File: src/rtl/rf_pkg.sv
// rf_pkg -- shared constants and helpers for the reg_file_sb register file.
//   RF_WIDTH_DEF / RF_DEPTH_DEF : default data width and register count.
//   RF_RST_VAL(index, width)    : reset value of register `index`
//                                 (0 for index 0, otherwise 1 << (index-1),
//                                 truncated to `width` bits).
package rf_pkg;

  localparam int RF_WIDTH_DEF = 8;
  localparam int RF_DEPTH_DEF = 4;

  // Returned 64 bits wide; callers cut it down to their data width.
  // A shift past the data width leaves zero, which is the truncated value.
  function automatic logic [63:0] RF_RST_VAL(input int index, input int width);
    logic [63:0] v;
    v = '0;
    if ((index > 0) && ((index - 1) < width) && ((index - 1) < 64)) begin
      v = 64'd1 << (index - 1);
    end
    return v;
  endfunction

endpackage

File: src/rtl/rf_read_port.sv
// rf_read_port -- one read port of reg_file_sb.
//   Selects register rd_addr out of the flattened register array, optionally
//   forwards the same-cycle write data, flags a scoreboard hit and registers
//   the selected data when the top-level read is accepted.
//   Optional feature macro: REG_FILE_SB_BYPASS_EN (write-to-read forwarding).
// Ports:
//   clk, Reset      clock, synchronous active-high reset
//   rd_en, rd_addr  read request for this port
//   accept          whole-read accept from the top (no stall on either port)
//   regs, busy      current register contents and scoreboard
//   wr_en/addr/data same-cycle write, used only for forwarding
//   hit             this port's request targets a busy, non-forwarded register
//   rd_data         registered read data, held when not loaded
module rf_read_port
  import rf_pkg::*;
#(
  parameter int WIDTH = RF_WIDTH_DEF,
  parameter int DEPTH = RF_DEPTH_DEF,
  localparam int AW = $clog2(DEPTH)
) (
  input  logic                         clk,
  input  logic                         Reset,
  input  logic                         rd_en,
  input  logic [AW-1:0]                rd_addr,
  input  logic                         accept,
  input  logic [DEPTH-1:0][WIDTH-1:0]  regs,
  input  logic [DEPTH-1:0]             busy,
  input  logic                         wr_en,
  input  logic [AW-1:0]                wr_addr,
  input  logic [WIDTH-1:0]             wr_data,
  output logic                         hit,
  output logic [WIDTH-1:0]             rd_data
);

  logic             fwd;
  logic [WIDTH-1:0] sel_data;
  logic [WIDTH-1:0] rd_data_reg;

`ifdef REG_FILE_SB_BYPASS_EN
  // A write landing on the register being read satisfies the read directly,
  // so the pending scoreboard entry does not need to stall it.
  assign fwd      = wr_en & (wr_addr == rd_addr);
  assign sel_data = fwd ? wr_data : regs[rd_addr];
`else
  // No forwarding path: same-cycle reads see the old contents.
  logic unused_wr;
  assign unused_wr = ^{wr_en, wr_addr, wr_data};
  assign fwd       = 1'b0;
  assign sel_data  = regs[rd_addr];
`endif

  assign hit = rd_en & busy[rd_addr] & ~fwd;

  always_ff @(posedge clk) begin
    if (Reset) begin
      rd_data_reg <= '0;
    end else if (accept && rd_en) begin
      rd_data_reg <= sel_data;
    end
  end

  assign rd_data = rd_data_reg;

endmodule

File: src/rtl/reg_file_sb.sv
// reg_file_sb -- small register file with a busy scoreboard and two read ports.
//   Registers reset to RF_RST_VAL(i). IssueEn marks a register busy, a write
//   clears it (issue wins on a same-index collision). A read that hits a busy
//   register raises Stall combinationally and is dropped; the requester must
//   re-present it. Accepted reads return data one cycle later with RdValid.
//   Optional feature macro: REG_FILE_SB_BYPASS_EN -- forward same-cycle write
//   data to a matching read and suppress its stall.
// Ports:
//   clk, Reset                      clock, synchronous active-high reset
//   WrEn, WrAddr, WrData            write port
//   IssueEn, IssueAddr              scoreboard set
//   RdEnA/B, RdAddrA/B              read requests
//   RdDataA/B, RdValid              registered read results
//   Busy                            scoreboard, one bit per register
//   Stall                           combinational read-hits-busy flag
module reg_file_sb
  import rf_pkg::*;
#(
  parameter int WIDTH = RF_WIDTH_DEF,
  parameter int DEPTH = RF_DEPTH_DEF,
  localparam int AW = $clog2(DEPTH)
) (
  input  logic             clk,
  input  logic             Reset,
  input  logic             WrEn,
  input  logic [AW-1:0]    WrAddr,
  input  logic [WIDTH-1:0] WrData,
  input  logic             IssueEn,
  input  logic [AW-1:0]    IssueAddr,
  input  logic             RdEnA,
  input  logic             RdEnB,
  input  logic [AW-1:0]    RdAddrA,
  input  logic [AW-1:0]    RdAddrB,
  output logic [WIDTH-1:0] RdDataA,
  output logic [WIDTH-1:0] RdDataB,
  output logic             RdValid,
  output logic [DEPTH-1:0] Busy,
  output logic             Stall
);

  logic [DEPTH-1:0][WIDTH-1:0] regs_flat;
  logic [DEPTH-1:0]            busy_reg;
  logic [DEPTH-1:0]            busy_next;
  logic                        rd_valid_reg;
  logic                        hit_a;
  logic                        hit_b;
  logic                        accept;

  // One storage element per register so each carries its own reset value.
  generate
    for (genvar gi = 0; gi < DEPTH; gi++) begin : g_reg
      localparam logic [WIDTH-1:0] RST_VAL = WIDTH'(RF_RST_VAL(gi, WIDTH));
      logic [WIDTH-1:0] q_reg;

      always_ff @(posedge clk) begin
        if (Reset) begin
          q_reg <= RST_VAL;
        end else if (WrEn && (WrAddr == AW'(gi))) begin
          q_reg <= WrData;
        end
      end

      assign regs_flat[gi] = q_reg;
    end
  endgenerate

  // Clear first, then set, so a same-index issue overrides the write's clear.
  always_comb begin
    busy_next = busy_reg;
    if (WrEn) begin
      busy_next[WrAddr] = 1'b0;
    end
    if (IssueEn) begin
      busy_next[IssueAddr] = 1'b1;
    end
  end

  always_ff @(posedge clk) begin
    if (Reset) begin
      busy_reg <= '0;
    end else begin
      busy_reg <= busy_next;
    end
  end

  // A stall on either port drops the whole read; nothing is half-accepted.
  assign Stall  = hit_a | hit_b;
  assign accept = (RdEnA | RdEnB) & ~Stall;

  always_ff @(posedge clk) begin
    if (Reset) begin
      rd_valid_reg <= 1'b0;
    end else begin
      rd_valid_reg <= accept;
    end
  end

  rf_read_port #(
    .WIDTH (WIDTH),
    .DEPTH (DEPTH)
  ) u_port_a (
    .clk     (clk),
    .Reset   (Reset),
    .rd_en   (RdEnA),
    .rd_addr (RdAddrA),
    .accept  (accept),
    .regs    (regs_flat),
    .busy    (busy_reg),
    .wr_en   (WrEn),
    .wr_addr (WrAddr),
    .wr_data (WrData),
    .hit     (hit_a),
    .rd_data (RdDataA)
  );

  rf_read_port #(
    .WIDTH (WIDTH),
    .DEPTH (DEPTH)
  ) u_port_b (
    .clk     (clk),
    .Reset   (Reset),
    .rd_en   (RdEnB),
    .rd_addr (RdAddrB),
    .accept  (accept),
    .regs    (regs_flat),
    .busy    (busy_reg),
    .wr_en   (WrEn),
    .wr_addr (WrAddr),
    .wr_data (WrData),
    .hit     (hit_b),
    .rd_data (RdDataB)
  );

  assign RdValid = rd_valid_reg;
  assign Busy    = busy_reg;

endmodule
File: config.mk
export PLATFORM = ihp-sg13g2
export DESIGN_NAME = reg_file_sb
export DESIGN_NICKNAME = d
export VERILOG_FILES = /design/src/rtl/rf_pkg.sv /design/src/rtl/rf_read_port.sv /design/src/rtl/reg_file_sb.sv
export SDC_FILE = /design/constraint.sdc
export NUM_CORES = 1
export LEC_CHECK = 0
export ABC_AREA = 0
export BUFFER_PORTS_ARGS = -buffer_cell sg13g2_buf_2
export CAP_MARGIN = 20
export CORE_AREA = 20 20 119 122
export CTS_CLUSTER_DIAMETER = 40
export DETAILED_ROUTE_END_ITERATION = 6
export DIE_AREA = 0 0 139 142
export PLACE_DENSITY = 0.76
export SLEW_MARGIN = 20
export SYNTH_ARGS = -nofsm -noshare
export SYNTH_HDL_FRONTEND = slang
export SYNTH_SLANG_ARGS = --single-unit
File: constraint.sdc
create_clock -name clk -period 1.12 [get_ports clk]
set_input_delay 0.168 -clock clk [delete_from_list [all_inputs] [get_ports clk]]
set_output_delay 0.168 -clock clk [all_outputs]
set_load 0.01 [all_outputs]
[After elaboration in Yosys (flattened, before gate mapping)]
Cells that the tools add are included.
Operators by class
  order comparisons: 6
  eq/ne operators: 3
  mux-type cells: 14
  bitwise logic cells: 9
  reduce and logical (&&, ||, !) cells: 9
Operator list (count)
  binary-select mux 8 bit (select 2 bit): 2
  two-way mux 8 bit: 2
  less-than comparator 2 x 3 -> 1 bit (second input constant): 4
  logical AND 1 bit: 8
  two-way mux 4 bit: 2
  bitwise AND 4 bit: 1
  binary-select mux 1 bit (select 2 bit): 2
  demux 1 bit (select 2 bit): 2
  == test 2 bit (second input constant): 2
  greater-or-equal comparator 2 x 1 -> 1 bit (second input constant): 2
  two-way mux 1 bit: 4
  inverter 4 bit: 1
  bitwise OR 4 bit: 1
  bitwise AND 1 bit: 3
  == test 2 x 1 -> 1 bit (second input constant): 1
  zero test 2 bit: 1
  bitwise OR 1 bit: 2
  inverter 1 bit: 1
Storage, ports and cells
  register bits after elaboration: 53
  input bits: 22
  output and inout bits: 22

[Longest topological paths before layout]
  depth after elaboration: 9
  mapped depth: 6

[Modules after synthesis]
Synthesis repeated with hierarchy kept, for this count alone.
Unflattened totals
  cells, all modules: 289
  area total of the unflattened synthesis: 5475.8 um2
Modules (own cells, without submodules)
  reg_file_sb: instances 1, cells each 153, area each 3055.4 um2, sequential area each 1812.6 um2
  rf_read_port: instances 2, cells each 68, area each 1210.2 um2, sequential area each 391.9 um2

[Worst setup path after synthesis]
No wires, ideal clock.
  kind: input port to flip-flop
  start: in RdAddrA[0]
  end: reg u_port_b.rd_data_reg[0] (netlist: u_port_b.rd_data[0])
  library setup time: 118 ps
  arrival time: 852 ps
  data required time: 1002 ps
  slack: 150 ps
  cell stages on the path: 6
  path buffers: 2
  path through: buf_8 -> mux4_1 -> nand2_1 -> nand3_1 -> buf_4 -> mux2_1
Between the ends
  cells in the longest elaborated chain, start to end: 7
Ends and longest elaborated chain
  start: declaration: line reg_file_sb.sv:32  | input logic [AW-1:0] RdAddrA,
  binary-select mux 1 bit (select 2 bit): line rf_read_port.sv:52  | assign hit = rd_en & busy[rd_addr] & ~fwd;
  two-way mux 1 bit (not written as such): line rf_read_port.sv:52
  bitwise AND 1 bit: line rf_read_port.sv:52
  bitwise OR 1 bit: line reg_file_sb.sv:87  | assign Stall = hit_a | hit_b;
  inverter 1 bit: line reg_file_sb.sv:88  | assign accept = (RdEnA | RdEnB) & ~Stall;
  bitwise AND 1 bit: line reg_file_sb.sv:88
  logical AND 1 bit: line rf_read_port.sv:57  | end else if (accept && rd_en) begin
  end signal: assignment: line rf_read_port.sv:58  | rd_data_reg <= sel_data;
  end: declaration: line rf_read_port.sv:37  | logic [WIDTH-1:0] rd_data_reg;
No other way between the ends. The select of a mux whose other input is x is not followed.
A chain may end at the register's enable or synchronous reset.

[Worst setup path after layout]
  start: reg busy_reg[3] (netlist: Busy[3])
  end: out Stall
Between the ends
  cells in the longest elaborated chain, start to end: 4
  elaborated cells on any way between the ends: 7
  those cells by class: mux (4); bitwise (3)
Ends and longest elaborated chain
  start: declaration: line reg_file_sb.sv:42  | logic [DEPTH-1:0] busy_reg;
  start signal: assignment: line reg_file_sb.sv:82  | busy_reg <= busy_next;
  binary-select mux 1 bit (select 2 bit): line rf_read_port.sv:52
  two-way mux 1 bit (not written as such): line rf_read_port.sv:52
  bitwise AND 1 bit: line rf_read_port.sv:52
  bitwise OR 1 bit (*): line reg_file_sb.sv:87
  end: declaration: line reg_file_sb.sv:38  | output logic Stall
Every way passes the cells marked *; elsewhere a longest branch is shown, timed or not. The select of a mux whose other input is x is not followed.

==> results.yml <==
sta:
  max_freq_ghz: 0.958
  tightest_slew_ns: 0.245
  timing_max_transition_violations_final: 0
  setup-violations-final: 0
  finalHoldViolCount: 0
  worst_slew_margin_rel: 0.902
  fin_crit_ns: 1.04
  final.hold.worst_slack_ns: 0.126
  fanout_violations: 0
  final_min_period_over_clock_period: 0.932
  rsz0062_at_grt: "false"
  timing.setup.tns_ns: 0
  clock_skew_ns: 0.00380
floorplan:
  core_mm2: 0.00967
  num_tap_cells: 0
  design.portCount: 44
  start_util: 0.526
  floorplan.die_area_mm2: 0.0197
  floorplan.die.width_um: 139
  fp-row-count: 26
  die_boundary_height_um: 142
setup_path:
  crit_path_start_kind: "flop"
  worst-endpoint-required_ns: 0.95
  critPathArrivalTime_ns: 0.88
  cp_max_fo: 4
  setup.worst_path.class: "reg2out"
  worst_setup_path_end_kind: "output port"
cts:
  clkSinkCount: 53
  cts_made_buffers: 9
  post-cts-setup-buffers: 0
  cts_resized: 0
  worst_setup_hold_path_clk_slew_ns: 0.05
  clockRootBuffer: "buf_4"
  cts-root-to-sink-buffers: 2
  clock_tree.htree_level_count: 3
  cts_tree: "built"
  hold_bufs_at_cts: 0
  worstSkewPairLatency_ns: 0.23
finish:
  number_of_flip_flops_under_the_largest_register_name: 32
  insertedDiodeCount: 0
  fill_cells: 507
  share_of_final_layout_standard_cells_stronger_than_drive_strength_1: 0.168
  area_growth_pct: 18.2
  multi_input_area_mm2: 0.00227
  finalNetCount: 395
  ff_latch_area_mm2: 0.00260
place:
  portBuffers: 43
  hpwl_um: 7160
  routabilityCongestion: 0.509
route:
  first_iter_violations: 138
  vias_per_cell: 5.51
  number_of_drc_violations_after_detailed_routing: 0
  drt_pre_antenna_iters: 4
  postRouteAntennaNets: 0
  routedWlPerCell_um: 23.8
  route.vias.total: 2062
  routed_wl_um: 8890
yosys:
  synth_comb_area_leader: "multiplexers"
  synth-compound-area-share: 0.0614
  synth-simple-area-share: 0.183
  synth-xor-area-share: 0
  mappedNetlistArea_mm2: 0.00508
  synthMuxAreaShare: 0.203
  count_of_synthesis_stage_warnings_from_yosys: 1
  syn-mean-instance-area_um2: 19.4
  synth.distinct_cells: 21
  ys_seq_area_frac: 0.511
  syn-instance-count: 262
  synth.ff_latch_count: 53
grt:
  grt_start_max_net_pins: 9
  grt_first_pass_wirelength_um: 14100
  grt_antenna_before_repair: 0
  groute.usage.overall: 0.0645
  via_count_of_the_first_global_routing_pass: 2222
  grt_remaining_overflow: 0
flow_run:
  timing.max_cap.violations: 0
pwr:
  power.leakage_nw: 253
  cellPowerDensity_mw_per_mm2: 618
  total_power_mw: 3.71
  worst_ir_drop_vdd_mv: 22.9
status:
  run_status: "complete, no violations"
hold_path:
  hold_path_class: "in2reg"
==> report_power, final <==
| group | internal, mW | switching (mW) |
|---|---|---|
| registers | 2.62 | 0.0287 |
| clock network | 0.304 | 0.395 |
| logic | 0.198 | 0.166 |
==> through the flow <==
stage          cells   util  worst slack (ns)  cell area, µm²
2_1_floorplan    314      -             0.150            5460
3_3_place_gp     362  0.605            0.0438            5860
3_5_place_dp     362  0.605            0.0390            5860
4_1_cts          374  0.621            0.0399            6000
5_1_grt          374  0.621           0.00447            6010
6_report         374  0.621            0.0766            6010
==> cell usage in the layout, fill, tap and decap left out <==
cell type	instances
dfrbpq_2	4
tiehi	53
a21oi_1	32
nand2_1	64
buf_4	11
and3_1	1
and2_1	1
dfrbpq_1	49
nor2b_1	34
mux2_1	19
nor2_1	3
nand3_1	5
buf_2	46
a22oi_1	2
inv_1	6
mux4_1	18
nor2b_2	1
nand2b_1	1
or2_1	4
nand2_2	1
buf_1	19
==> final cells by class <==
cell class                      instances  area share
Inverter                                3     0.00272
Timing Repair Buffer                   67      0.0972
Sequential cell                        53       0.433
Multi-Input combinational cell        186       0.378
Clock buffer                            9      0.0217
Tie cell                               53      0.0640
Clock inverter                          3     0.00272
==> cell usage after synthesis <==
master    count  share of area
inv_1         3         0.0032
dfrbpq_1     53           0.51
buf_1        13          0.019
mux4_1       18           0.13
and3_1        1         0.0025
or2_1         4         0.0071
buf_2         2         0.0036
nand2_2       1         0.0021
and2_1        1         0.0018
nand2b_1      1         0.0018
a22oi_1       2         0.0043
nor2_1        3         0.0043
tiehi         1         0.0014
nand3_1       5         0.0089
nor2b_2       1         0.0025
nor2b_1      34          0.061
a21oi_1      32          0.057
nand2_1      64          0.091
buf_8         2         0.0093
buf_4         2         0.0057
mux2_1       19          0.068
==> layer usage <==
metal   part of all wire  wire [µm]  vias to the layer above  track usage
Metal5                 0          0                        -            0
Metal4             0.021        185                        0      0.00436
Metal3              0.43       3870                       19       0.0978
Metal2              0.54       4840                      916        0.166
Metal1                 -          -                     1127            -
==> logic make-up after synthesis <==
group / count (synthesis)
buffers and inverters: 22
AO/OA/AOI/OAI: 34
AND/OR/NAND/NOR: 115
multiplexers: 37
flip-flops: 53
other: 1
==> worst max-delay path, stage by stage (launching register included) <==
cell	delay, ns
dfrbpq_2	0.21
mux4_1	0.21
nand2_1	0.06
nand2_1	0.07
buf_2	0.10
==> path summary, 6_finish.rpt <==
| check | from | end | slack (ns) | depth (start not counted) |
|---|---|---|---|---|
| worst max register to register | Busy[3] | u_port_a.rd_data[2] | 0.13 | 5 |
| worst min-delay path | WrData[0] | g_reg[2].q_reg[0] | 0.13 | 3 |
| worst max-delay path | Busy[3] | Stall | 0.08 | 4 |
| worst min register to register | g_reg[3].q_reg[7] | g_reg[3].q_reg[7] | 0.32 | 2 |
Power figures use the tool's default switching activity.
